$ cat src/rtl/buck_ctrl_sync.sv
// Buck converter switching controller.
// Synchronizes the UV / over-current / zero-crossing comparator flags and
// sequences the PMOS and NMOS switch enables with break-before-make dead
// time, min/max on-time limits and a sticky runaway fault.
module buck_ctrl_sync #(
  parameter int SYNC_STAGES = 2,   // flops per async input, >= 2
  parameter int DEAD_CYC    = 2,   // both-off cycles between switch phases, >= 1
  parameter int MIN_ON_CYC  = 4,   // on-cycles before oc/zc may end a phase, >= 1
  parameter int MAX_ON_CYC  = 64,  // forced phase end, > MIN_ON_CYC
  parameter int CNT_W       = 8,   // phase counter width, must hold MAX_ON_CYC
  parameter int FAULT_LIMIT = 4    // consecutive max-on PMOS phases that trip fault
) (
  input  logic clk,
  input  logic nrst,
  input  logic en,
  input  logic uv,
  input  logic oc,
  input  logic zc,
  output logic p_on,
  output logic n_on,
  output logic fault,
  output logic busy
);

  localparam int FCNT_W = $clog2(FAULT_LIMIT + 1);

  localparam logic [CNT_W-1:0]  DEAD_LAST = CNT_W'(DEAD_CYC - 1);
  localparam logic [CNT_W-1:0]  MIN_LAST  = CNT_W'(MIN_ON_CYC - 1);
  localparam logic [CNT_W-1:0]  MAX_LAST  = CNT_W'(MAX_ON_CYC - 1);
  localparam logic [FCNT_W-1:0] FAULT_MAX = FCNT_W'(FAULT_LIMIT);

  typedef enum logic [2:0] {
    S_IDLE,
    S_DEAD_P,
    S_P_ON,
    S_DEAD_N,
    S_N_ON
  } state_t;

  // What happens to the runaway bookkeeping on this edge.
  typedef enum logic [1:0] {
    FC_HOLD,   // leave fault counter and fault alone
    FC_CLR,    // healthy oc-terminated phase: restart the run count
    FC_INC,    // max-on phase: count it, maybe trip fault
    FC_RESET   // disabled in IDLE: clear count and the sticky fault
  } fcnt_op_t;

  logic [SYNC_STAGES-1:0] uv_sync, oc_sync, zc_sync;
  logic                   uv_s, oc_s, zc_s;

  state_t                 state, state_nxt;
  fcnt_op_t               fcnt_op;
  logic [CNT_W-1:0]       cnt;
  logic [FCNT_W-1:0]      fcnt, fcnt_inc;

  // Shift each comparator flag through its synchronizer chain.
  // NOTE: non-blocking assignments make every flop sample the pre-edge value,
  // which is what turns this into a chain rather than a single wire.
  always_ff @(posedge clk or negedge nrst) begin
    if (!nrst) begin
      uv_sync <= '0;
      oc_sync <= '0;
      zc_sync <= '0;
    end else begin
      uv_sync <= {uv_sync[SYNC_STAGES-2:0], uv};
      oc_sync <= {oc_sync[SYNC_STAGES-2:0], oc};
      zc_sync <= {zc_sync[SYNC_STAGES-2:0], zc};
    end
  end

  assign uv_s = uv_sync[SYNC_STAGES-1];
  assign oc_s = oc_sync[SYNC_STAGES-1];
  assign zc_s = zc_sync[SYNC_STAGES-1];

  // Saturating increment of the consecutive max-on phase count.
  assign fcnt_inc = (fcnt == FAULT_MAX) ? fcnt : fcnt + 1'b1;

  // Next-state and fault-bookkeeping decision from the synchronized flags.
  // NOTE: every variable gets a default before the case, so no branch can
  // leave one unassigned and infer a latch.
  always_comb begin
    state_nxt = state;
    fcnt_op   = FC_HOLD;
    unique case (state)
      S_IDLE: begin
        if (en && uv_s && !fault) begin
          state_nxt = S_DEAD_P;
        end else if (!en) begin
          fcnt_op = FC_RESET;
        end
      end
      S_DEAD_P: begin
        if (!en) begin
          state_nxt = S_IDLE;
        end else if (cnt == DEAD_LAST) begin
          state_nxt = S_P_ON;
        end
      end
      S_P_ON: begin
        // oc is tested before max-on so a coincident oc counts as healthy.
        if (!en) begin
          state_nxt = S_DEAD_N;
        end else if (oc_s && (cnt >= MIN_LAST)) begin
          state_nxt = S_DEAD_N;
          fcnt_op   = FC_CLR;
        end else if (cnt == MAX_LAST) begin
          state_nxt = S_DEAD_N;
          fcnt_op   = FC_INC;
        end
      end
      S_DEAD_N: begin
        // en is ignored from here on so the inductor always discharges.
        if (cnt == DEAD_LAST) begin
          state_nxt = S_N_ON;
        end
      end
      S_N_ON: begin
        if ((zc_s && (cnt >= MIN_LAST)) || (cnt == MAX_LAST)) begin
          state_nxt = S_IDLE;
        end
      end
      default: state_nxt = S_IDLE;
    endcase
  end

  // State, phase counter, fault tracking and registered outputs.
  always_ff @(posedge clk or negedge nrst) begin
    if (!nrst) begin
      state <= S_IDLE;
      cnt   <= '0;
      fcnt  <= '0;
      fault <= 1'b0;
      p_on  <= 1'b0;
      n_on  <= 1'b0;
      busy  <= 1'b0;
    end else begin
      state <= state_nxt;
      // The counter restarts on every state entry; wrap in IDLE is harmless.
      cnt   <= (state_nxt != state) ? '0 : cnt + 1'b1;
      // Outputs decode the next state so they change on the same edge.
      p_on  <= (state_nxt == S_P_ON);
      n_on  <= (state_nxt == S_N_ON);
      busy  <= (state_nxt != S_IDLE);
      unique case (fcnt_op)
        FC_CLR: fcnt <= '0;
        FC_INC: begin
          fcnt <= fcnt_inc;
          if (fcnt_inc == FAULT_MAX) begin
            fault <= 1'b1;
          end
        end
        FC_RESET: begin
          fcnt  <= '0;
          fault <= 1'b0;
        end
        default: ;
      endcase
    end
  end

endmodule
$ cat config.mk
export PLATFORM = asap7
export DESIGN_NAME = buck_ctrl_sync
export DESIGN_NICKNAME = d
export VERILOG_FILES = /design/src/rtl/buck_ctrl_sync.sv
export SDC_FILE = /design/constraint.sdc
export NUM_CORES = 1
export LEC_CHECK = 0
export ABC_AREA = 1
export CORE_UTILIZATION = 55
export CORNER = WC
export DETAILED_ROUTE_END_ITERATION = 12
export DONT_BUFFER_PORTS = 1
export HOLD_SLACK_MARGIN = 6.0
export MAX_ROUTING_LAYER = M5
export PLACE_DENSITY = 0.78
export SETUP_SLACK_MARGIN = 10.0
export SYNTH_ARGS = -nofsm -noshare
export SYNTH_HDL_FRONTEND = slang
export SYNTH_SLANG_ARGS = --single-unit
$ cat constraint.sdc
# times in ps, capacitances in fF
create_clock -name clk -period 461 [get_ports clk]
set_input_delay 23.05 -clock clk [delete_from_list [all_inputs] [get_ports clk]]
set_output_delay 23.05 -clock clk [all_outputs]
set_load 1 [all_outputs]
# ---- Word level (Yosys, flattened, before mapping)
# Cells that the tools add are included.
dict set report totals {
  regBits 24
  elab_cells 60
  in_bits 6
}
dict set report classes {
  n_eq_ne 15
  magnitude_cmp 1
  n_reduce_logical 12
  addsub 2
  n_mux 20
}
# operator n
set ops {}
lappend ops {{$mux W3} 9}
lappend ops {{$pmux W3 S5} 1}
lappend ops {{$eq A3 B3 Y1 const B} 4}
lappend ops {{$mux W2} 5}
lappend ops {{$eq A3 B2 Y1 const B} 3}
lappend ops {{$add A8 B1 Y8 const B} 1}
lappend ops {{$eq A8 B1 Y1 const B} 1}
lappend ops {{$eq A8 B6 Y1 const B} 1}
lappend ops {{$ge A8 B2 Y1 const B} 1}
lappend ops {{$mux W8} 1}
lappend ops {{$pmux W3 S2} 1}
lappend ops {{$eq A2 B2 Y1 const B} 2}
lappend ops {{$logic_and A1 B1 Y1} 4}
lappend ops {{$pmux W2 S2} 1}
lappend ops {{$reduce_bool A2 Y1} 2}
lappend ops {{$add A3 B1 Y3 const B} 1}
lappend ops {{$eq A3 B1 Y1 const B} 1}
lappend ops {{$logic_not A3 Y1} 1}
lappend ops {{$ne A3 B3 Y1} 1}
lappend ops {{$reduce_bool A3 Y1} 1}
lappend ops {{$eq A2 B1 Y1 const B} 1}
lappend ops {{$ne A2 B2 Y1 const B} 1}
lappend ops {{$pmux W1 S2} 1}
lappend ops {{$reduce_and A2 Y1} 1}
lappend ops {{4 further kinds} 4}

# ---- Depth between registers and ports, before layout
# Gate-level depths: netlist (run 1).
dict set report logic_depth {
  word_depth 8
  mapped_depth 10
  depth_no_buf 9
}

# ---- Worst setup path before layout (run 1)
# No wires, ideal clock.
dict set report synth_timing {
  path_kind {reg-to-reg}
  startpoint {reg cnt[2]}
  endpoint {reg cnt[0]}
  path_stages_with_launch 10
  setup_slack_ps 63.9
  arrival_ps 360.4
  period_less_slack_ps 397.1
  n_path_buf 1
  path_cell_list {DFFASRHQNx1 -> AND2x2 -> NAND2x2 -> NOR2x2 -> NAND2x2 -> NAND2x1 -> OAI21x1 -> OAI21x1 -> BUFx10 -> NOR3x2}
}
dict set report synth_via {
  elab_chain_cells 7
  word_cells_on_any_way 16
}
# item line_no
set synth_rtl {}
lappend synth_rtl {{start: declaration} 53} ;# logic [CNT_W-1:0] cnt;
lappend synth_rtl {{start signal: assignment} 139} ;# cnt <= (state_nxt != state) ? '0 : cnt + 1'b1;
lappend synth_rtl {{$ge A8 B2 Y1 or $eq A8 B6 Y1 (tied branches)} {103, 118, 106}}
lappend synth_rtl {{$logic_and A1 B1 Y1, or another cell as far along} 103} ;# end else if (oc_s && (cnt >= MIN_LAST)) begin
lappend synth_rtl {{$mux W3 or $logic_or A1 B1 Y1 (tied branches)} {103, 118}}
lappend synth_rtl {{$mux W3 (on tied branches)} {101, 118}}
lappend synth_rtl {{$pmux W3 S5 (*)} 84} ;# unique case (state)
lappend synth_rtl {{$ne A3 B3 Y1 (*)} 139}
lappend synth_rtl {{$mux W8 (*)} 139}
# Every way passes the cells marked *; elsewhere a longest branch is shown, timed or not.
# A chain may end at the register's enable or synchronous reset.

# ---- Worst setup path in the final report (run 1)
dict set report layout_timing {
  startpoint {reg cnt[0]}
  endpoint {reg cnt[0]}
}
dict set report layout_via {
  elab_chain_cells 7
  word_cells_on_any_way 17
}
# item line_no
set layout_rtl {}
lappend layout_rtl {{$ge A8 B2 Y1 or $eq A8 B6 Y1 (tied branches)} {103, 118, 106}}
lappend layout_rtl {{$logic_and A1 B1 Y1, or another cell as far along} 103}
lappend layout_rtl {{$mux W3 or $logic_or A1 B1 Y1 (tied branches)} {103, 118}}
lappend layout_rtl {{$mux W3 (on tied branches)} {101, 118}}
lappend layout_rtl {{$pmux W3 S5} 84}
lappend layout_rtl {{$ne A3 B3 Y1} 139}
lappend layout_rtl {{$mux W8 (*)} 139}
# Marked as above.

==> impl_metrics.ini, run 1 <==
[sta]
hold_viol = 0
fin_crit_ps = 427
fin_crit_sh = 0.927
relSlewSlack = 0.527
rsz0062_at_grt = false
timing.fmax_mhz = 2340
finalMaxSlewViolations = 0
fin_worst_skew_ps = 6.65
fin_setup_tns_ps = 0
setup_viol = 0
worst_pin_slew_ps = 151

[clocking]
clock-sinks = 23
cts_resized = 0
cts-buffers-inserted = 3
hold_buffers = 17
cts.clk_slew.worst_paths_ps = 58
cts_tree = done
h-tree-depth = 1
insertion_delay_ps = 72
postCtsSetupRepairBufs = 0
cts_buffer_depth = 2
cts-root-buf = BUFx2

[floorplan]
start_util = 0.574
die_h_um = 8.15
die_w_um = 8.15
dieArea_um2 = 66.5
design.core.area_um2 = 36.2
pin_count = 10
row_count = 22

[detailed_routing]
wl_um = 290
m4_length_um = 23
wl_m3_um = 160
wl_per_cell_um = 1.33
m2Wirelength_um = 98
ant_nets = 0
dr.pass1.iters = 2
avgViaCountPerCell = 5.31
route.vias.total = 1157
remaining_drc_errors = 0
dr.first_iter.drc_count = 31

[power]
power.leakage_nw = 250
power_mw = 0.175
vdd_drop_max_uv = 2570
power_density_nw_per_um2 = 7120

[layout]
syn_to_final_growth_pct = 17.9
diodes = 0
design_area_um2 = 24.5
final_nets = 181
fin_cells = 218
drive_gt1_frac = 0.391

[flow_run]
drv_cap = 0

[critical_path]
cp.required_ps = 511
critPathKind = reg2reg
endpoint_kind = flip-flop
critPathMaxFanout = 8
start_kind = flip-flop
crit_arrival_ps = 478

[placed_design]
dp_hpwl_um = 220
port_buffers = 0
globalplace.congestion = 0.539
place_inst = 197
postPlaceCellArea_um2 = 22.9

[grt]
grt_remaining_overflow = 0
grt_max_degree = 24
groute.usage.overall = 0.0801
grt_pass1_vias = 1224
grt_pass1_wl_um = 526

[run_status]
status = finished clean

[min_path]
min_path_type = in2async

[yosys]
netlist_area_um2 = 20.8
synth_area_leaders = DFFASRHQNx1 42%, NOR3x2 11%, INVx1 4.4%, AND2x2 4.2%, NOR2x1 3.8%
synth_area_leader_cell = DFFASRHQNx1
yosysWarnings = 1
yosysSeqAreaShare = 0.419
ys_ff_latch = 23
synth.distinct_cells = 27
syn_inst = 131
synth.top_cell.area_share = 0.419
synth.avg_cell_area_um2 = 0.159
-- metrics by stage --
stage	util	hold WS, ps	setup WS [ps]
floorplan	-	-5.20	63.9
global placement	0.631	-4.66	41.7
detailed placement	0.631	-4.75	34.7
CTS	0.677	10.4	32.2
global route	0.677	11.4	16.7
finish	0.677	9.96	33.5
-- layer usage --
layer  part of all wire  global-route usage
M6                    0                   -
M5                0.028              0.0195
M3                 0.55               0.137
M7                    0                   -
M2                 0.34               0.119
M4                0.079              0.0217
-- worst paths after layout --
path                                       from                   end  slack, ps  cells past startpoint
setup / recovery               cnt[0]$_DFF_PN0_      cnt[0]$_DFF_PN0_         34                      9
min in group clk                             zc  zc_sync[0]$_DFF_PN0_         21                      4
setup reg to reg               cnt[0]$_DFF_PN0_      cnt[0]$_DFF_PN0_         34                      9
hold / removal                             nrst     fault$_DFFE_PN0P_         10                      3
hold reg to reg            zc_sync[0]$_DFF_PN0_  zc_sync[1]$_DFF_PN0_         68                      1
max in group asynchronous                  nrst  zc_sync[1]$_DFF_PN0_        408                      3
-- layout by cell type (no fill, tap or decap), drive strengths merged --
cell type / netlist / final
NOR3: 8 / 8
OR3: 1 / 1
AO21: 7 / 7
XOR2: 4 / 4
OA21: 4 / 4
NAND2: 7 / 7
DFFASRHQN: 23 / 23
TIEHI: 1 / 23
AOI21: 3 / 3
INV: 26 / 26
XNOR2: 2 / 2
NOR2: 11 / 11
AND2: 14 / 14
BUF: 3 / 24
OAI22: 2 / 2
AND4: 1 / 1
AND3: 5 / 5
NAND3: 4 / 4
OAI21: 5 / 5
-- synth_stat cells, drive strengths merged --
| cell type | number |
|---|---|
| AND3 | 5 |
| NOR3 | 8 |
| OAI22 | 2 |
| OAI21 | 5 |
| AND2 | 14 |
| BUF | 3 |
| AO21 | 7 |
| XOR2 | 4 |
| AND4 | 1 |
| TIEHI | 1 |
| NOR2 | 11 |
| INV | 26 |
| AOI21 | 3 |
| NAND3 | 4 |
| NAND2 | 7 |
| OR3 | 1 |
| XNOR2 | 2 |
| OA21 | 4 |
| DFFASRHQN | 23 |
-- sequential cells by signal, summed over array words and instances (netlist names) --
name and flops:
cnt 8, fcnt 3, oc_sync 2, state 2, uv_sync 2, zc_sync 2, busy 1, fault 1
n_on 1, p_on 1
-- worst max-delay path: stages (launching register included) --
cell	delay, ps
DFFASRHQNx1	128
NOR2x2	41
INVx2	23
NAND2x1	19
OAI21x1	35
NAND3x1	25
AOI21x1	37
AOI21x1	24
BUFx6f	50
NOR3x2	19
-- cell families after synthesis --
logic type | count (synthesis) | share of synthesized area
other | 1 | 0.00210
buffers and inverters | 29 | 0.0854
XOR/XNOR | 6 | 0.0462
AND/OR/NAND/NOR | 51 | 0.339
flip-flops | 23 | 0.419
AO/OA/AOI/OAI | 21 | 0.109
-- where the power goes --
group	switching (mW)	total (mW)	internal, mW
logic	0.0620	0.0991	0.0369
clock network	0.0136	0.0260	0.0124
registers	0.00721	0.0496	0.0423
-- final cells by class --
class / instances / area (µm²)
Fill cell: 172 / 11.7
Multi-Input combinational cell: 78 / 10.3
Sequential cell: 23 / 8.72
Timing Repair Buffer: 20 / 1.60
Tap cell: 44 / 1.28
Inverter: 26 / 1.22
Tie cell: 23 / 1.01
Clock buffer: 4 / 0.423
Power figures use the tool's default switching activity.
==> run 2: changes to the inputs <==
--- a/config.mk
+++ b/config.mk
@@ -5,7 +5,6 @@
 export SDC_FILE = /design/constraint.sdc
 export NUM_CORES = 1
 export LEC_CHECK = 0
-export ABC_AREA = 1
 export CORE_UTILIZATION = 55
 export CORNER = WC
 export DETAILED_ROUTE_END_ITERATION = 12
==> impl_metrics.ini, run 2 <==
[run_status]
status = finished clean

[detailed_routing]
wl_m3_um = 152
route.vias.total = 1205
wl_um = 281
m2Wirelength_um = 93
avgViaCountPerCell = 6.12
m4_length_um = 27
dr.first_iter.drc_count = 21
ant_nets = 0
remaining_drc_errors = 0
dr.pass1.iters = 4
wl_per_cell_um = 1.43

[layout]
reg.largest.list = cnt x8, fcnt x3
diodes = 0
final_util = 0.688
drive_gt1_frac = 0.382
final_common_cell = BUFx2
regMostFlops = cnt
largest_reg_flops = 8
final_nets = 164
syn_to_final_growth_pct = 17.8
design_area_um2 = 20.9
layout_common_cells = 29 x BUFx2, 23 x DFFASRHQNx1, 23 x TIEHIx1, 15 x INVx1, 13 x OA211x2

[min_path]
min_path_type = in2async

[yosys]
syn_inst = 114
ys_ff_latch = 23
synth_area_leaders = DFFASRHQNx1 49%, OA211x2 8.6%, BUFx6f 5.8%, INVx1 3.7%, XOR2x2 3.6%
ys_top_cells_by_count = 23 x DFFASRHQNx1, 15 x INVx1, 13 x OA211x2, 7 x BUFx6f, 6 x AND4x1
async_flop_share = 1.00
netlist_area_um2 = 17.7
synth.avg_cell_area_um2 = 0.155
synth_area_leader_cell = DFFASRHQNx1
yosysWarnings = 1
yosysSeqAreaShare = 0.492
synth.distinct_cells = 26
yosys_most_used_dff = DFFASRHQNx1
synth.most_common_cell = DFFASRHQNx1
synth.top_cell.area_share = 0.492

[critical_path]
rrSetupSlack_ps = 19
startpoint = cnt[2]$_DFF_PN0_
rr_startpoint = cnt[2]$_DFF_PN0_
critPathMaxFanout = 6
critPathKind = reg2reg
crit_arrival_ps = 510
r2r-end = cnt[5]$_DFF_PN0_
start_kind = flip-flop
cp.required_ps = 528
endpoint_kind = flip-flop
rr_worst_depth = 5

[clocking]
cts.clk_slew.worst_paths_ps = 56
cts_tree = done
cts-buffers-inserted = 3
clock-sinks = 23
cts-root-buf = BUFx2
insertion_delay_ps = 70
cts_buffer_depth = 2
h-tree-depth = 1
postCtsSetupRepairBufs = 0

[flow_run]
drv_cap = 0

[power]
p_seq_frac = 0.361
power_density_nw_per_um2 = 6320
power.leakage_nw = 202
power_frac_comb = 0.490
swShare = 0.379
clkPwrFrac = 0.149
vdd_drop_max_uv = 3610
intPower_mw = 0.0817
power_switching_mw = 0.0499

[sta]
fin_crit_sh = 0.960
finalMaxSlewViolations = 0
fin_worst_skew_ps = 6.66
relSlewSlack = 0.552
hold_slack_ps = 7.85
fin_crit_ps = 442
timing.fmax_mhz = 2260
hold_viol = 0
rsz0062_at_grt = false
fin_setup_tns_ps = 0
worst_slack_ps = 18.5
worst_pin_slew_ps = 143
setup_viol = 0

[floorplan]
row_count = 20
design.core.area_um2 = 30.3
die_h_um = 7.68
pin_count = 10
die_w_um = 7.68
start_util = 0.584
dieArea_um2 = 58.9

[placed_design]
port_buffers = 0
dp_hpwl_um = 215
place_ws_ps = 28.3
postPlaceCellArea_um2 = 19.4
globalplace.congestion = 0.543

[grt]
grt_remaining_overflow = 0
groute.usage.overall = 0.0850
grt_max_degree = 24
grt_pass1_wl_um = 490
grt_pass1_vias = 1200
[run 2: cell count changes in the layout (fill, tap and decap cells not counted), moves of 4 or more]
| cell | delta |
|---|---|
| NOR2x1 | -6 |
| INVx2 | -4 |
| AND4x1 | +5 |
| AND2x2 | -8 |
| OA211x2 | +13 |
| AND2x4 | -4 |
| OR3x1 | +4 |
| BUFx2 | +8 |
| NOR3x2 | -8 |
| INVx1 | -6 |
[run 2: logic make-up after synthesis]
group	count (synthesis)	share of synthesized area
AO/OA/AOI/OAI	28	0.179
XOR/XNOR	5	0.0453
buffers and inverters	24	0.104
flip-flops	23	0.492
other	1	0.00247
AND/OR/NAND/NOR	33	0.177
[run 2: layout make-up]
| class | instances | area, µm² |
|---|---|---|
| inverter | 15 | 0.656 |
| tie | 23 | 1.01 |
| fill | 156 | 9.46 |
| sequential | 23 | 8.72 |
| tap | 40 | 1.17 |
| timing repair buffer | 26 | 1.91 |
| clock buffer | 4 | 0.292 |
| multi-input combinational | 66 | 7.12 |
[run 2: worst max-delay path, stage by stage (launching register included)]
cell and delay, ps:
DFFASRHQNx1 122, OR5x2 97, OR3x1 59, AND5x1 54, OR2x2 49, OA211x2 57
[run 2: power by group through the flow]
stage	Combinational (mW)	Clock (mW)	Sequential, mW
2_1_floorplan	0.0584	0	0.0527
3_3_place_gp	0.0606	0	0.0486
3_5_place_dp	0.0613	0	0.0488
4_1_cts	0.0642	0.0199	0.0477
5_1_grt	0.0679	0.0215	0.0481
6_report	0.0645	0.0197	0.0476
[run 2: per-stage QoR]
stage	power (mW)	instances
global route	0.138	197
global placement	0.109	177
finish	0.132	197
CTS	0.132	197
detailed placement	0.110	177
floorplan	0.111	136
[run 2: worst max path at each step]
stage	endpoint	cells past startpoint	slack, ps
6_report	cnt[5]$_DFF_PN0_	5	19
5_1_grt	cnt[0]$_DFF_PN0_	5	11
4_1_cts	cnt[7]$_DFF_PN0_	5	22
3_5_place_dp	cnt[7]$_DFF_PN0_	5	28
3_3_place_gp	cnt[7]$_DFF_PN0_	5	34
2_1_floorplan	cnt[0]$_DFF_PN0_	6	-4
[run 2: metal layers]
metal / vias up / share of wire / GRT usage
M4: 12 / 0.096 / 0.0141
M2: 659 / 0.33 / 0.134
M7: - / 0 / -
M6: 0 / 0 / -
M3: 74 / 0.54 / 0.144
M5: 0 / 0.028 / 0.0245
M1: 460 / - / -
[run 2: repair_timing]
action / CTS / global route
setup endpoints to repair: 0 / 0
hold buffers: 16 / 0
gates resized for setup: 0 / 0
endpoints found under the hold margin: 29 / 0
==> run 3: changes to the inputs <==
==> constraint.sdc (replaced) <==
# times in ps, capacitances in fF
create_clock -name clk -period 419 [get_ports clk]
set_input_delay 20.95 -clock clk [delete_from_list [all_inputs] [get_ports clk]]
set_output_delay 20.95 -clock clk [all_outputs]
set_load 1 [all_outputs]
==> impl_metrics.ini, run 3 (synthesis gave the netlist of run 2 again) <==
[sta]
setup_viol = 7
hold_slack_ps = 5.73
relSlewSlack = 0.538
hold_viol = 0
fin_crit_sh = 1.02
fin_crit_ps = 428
rsz0062_at_grt = true
worst_slack_ps = -9.45
fin_worst_skew_ps = 7.25
worst_pin_slew_ps = 148
finalMaxSlewViolations = 0
timing.fmax_mhz = 2330

[layout]
final_common_cell = BUFx2
diodes = 0
regMostFlops = cnt
reg.largest.list = cnt x8, fcnt x3
layout_common_cells = 41 x BUFx2, 23 x DFFASRHQNx1, 23 x TIEHIx1, 15 x INVx1, 13 x OA211x2
final_nets = 179
drive_gt1_frac = 0.459
final_util = 0.742
largest_reg_flops = 8
syn_to_final_growth_pct = 27.0
design_area_um2 = 22.5

[floorplan]
dieArea_um2 = 58.9
row_count = 20
die_w_um = 7.68
die_h_um = 7.68
start_util = 0.584
design.core.area_um2 = 30.3
pin_count = 10

[run_status]
status = complete, but fails checks
violations = setup timing

[min_path]
min_path_type = in2async

[detailed_routing]
dr.first_iter.drc_count = 10
wl_per_cell_um = 1.58
remaining_drc_errors = 0
wl_um = 335
route.vias.total = 1273
dr.pass1.iters = 2
avgViaCountPerCell = 6.00
ant_nets = 0

[placed_design]
postPlaceCellArea_um2 = 20.0
globalplace.congestion = 0.550
dp_hpwl_um = 238
port_buffers = 0

[power]
vdd_drop_max_uv = 5730
power.leakage_nw = 231
power_mw = 0.166
power_density_nw_per_um2 = 7390

[clocking]
cts-root-buf = BUFx2
cts.clk_slew.worst_paths_ps = 60
cts_buffer_depth = 2
cts-buffers-inserted = 3
h-tree-depth = 1
insertion_delay_ps = 72
clock-sinks = 23
cts_tree = done

[critical_path]
critPathKind = reg2reg
endpoint_kind = flip-flop
cp.required_ps = 495
rrSetupSlack_ps = -9
rr_worst_depth = 5
start_kind = flip-flop
crit_arrival_ps = 504
critPathMaxFanout = 8

[grt]
grt_pass1_wl_um = 539
grt_remaining_overflow = 0
groute.usage.overall = 0.0944
grt_pass1_vias = 1185
grt_max_degree = 24

[flow_run]
drv_cap = 0
[run 3: layer usage]
| layer | global-route usage | wire, µm | up-vias | part of all wire |
|---|---|---|---|---|
| M2 | 0.139 | 104 | 704 | 0.31 |
| M6 | - | 0 | 0 | 0 |
| M7 | - | 0 | - | 0 |
| M3 | 0.174 | 200 | 72 | 0.60 |
| M4 | 0.0212 | 27 | 7 | 0.081 |
| M5 | 0.0130 | 3 | 0 | 0.0090 |
| M1 | - | - | 490 | - |
[run 3: final timing paths]
path,startpoint,endpoint
min reg2reg,zc_sync[0]$_DFF_PN0_,zc_sync[1]$_DFF_PN0_
min in group clk,en,fault$_DFFE_PN0P_
max in group asynchronous,nrst,oc_sync[1]$_DFF_PN0_
max,cnt[2]$_DFF_PN0_,cnt[6]$_DFF_PN0_
min,nrst,cnt[7]$_DFF_PN0_
max reg2reg,cnt[2]$_DFF_PN0_,cnt[6]$_DFF_PN0_
[run 3: area by class of cell]
class,count,area [µm²]
clock buffers,4,0.423
fillers,150,7.83
inverters,15,0.656
multi-input cells,66,7.49
flip-flops and latches,23,8.72
well taps,40,1.17
tie cells,23,1.01
repair buffers,41,3.03
[run 3: timing repair]
item,4_1_cts,5_1_grt
setup endpoints to repair,11,15
hold endpoints to repair,28,1
gates resized for setup,4,2
pin swaps,6,8
setup buffers,1,4
hold buffers,17,1
[run 3: stage by stage]
step	cells	setup slack [ps]	setup TNS, ps
floorplan	136	-46.2	-337
global placement	185	-0.580	-1.85
global route	212	-14.2	-91.5
finish	212	-9.45	-53.7
CTS	207	-1.30	-3.16
detailed placement	185	-4.48	-21.1
[run 3: critical path, cell delays in order (launching register included)]
cell	delay (ps)
DFFASRHQNx1	113
OR5x2	97
OR3x1	64
AND4x2	37
OA211x2	65
OA211x2	56
[run 3: where the power goes]
part | total [mW] | switching (mW) | internal, mW
Sequential | 0.0522 | 0.00407 | 0.0481
Combinational | 0.0855 | 0.0425 | 0.0428
Clock | 0.0286 | 0.0149 | 0.0136
Total | 0.166 | 0.0615 | 0.105
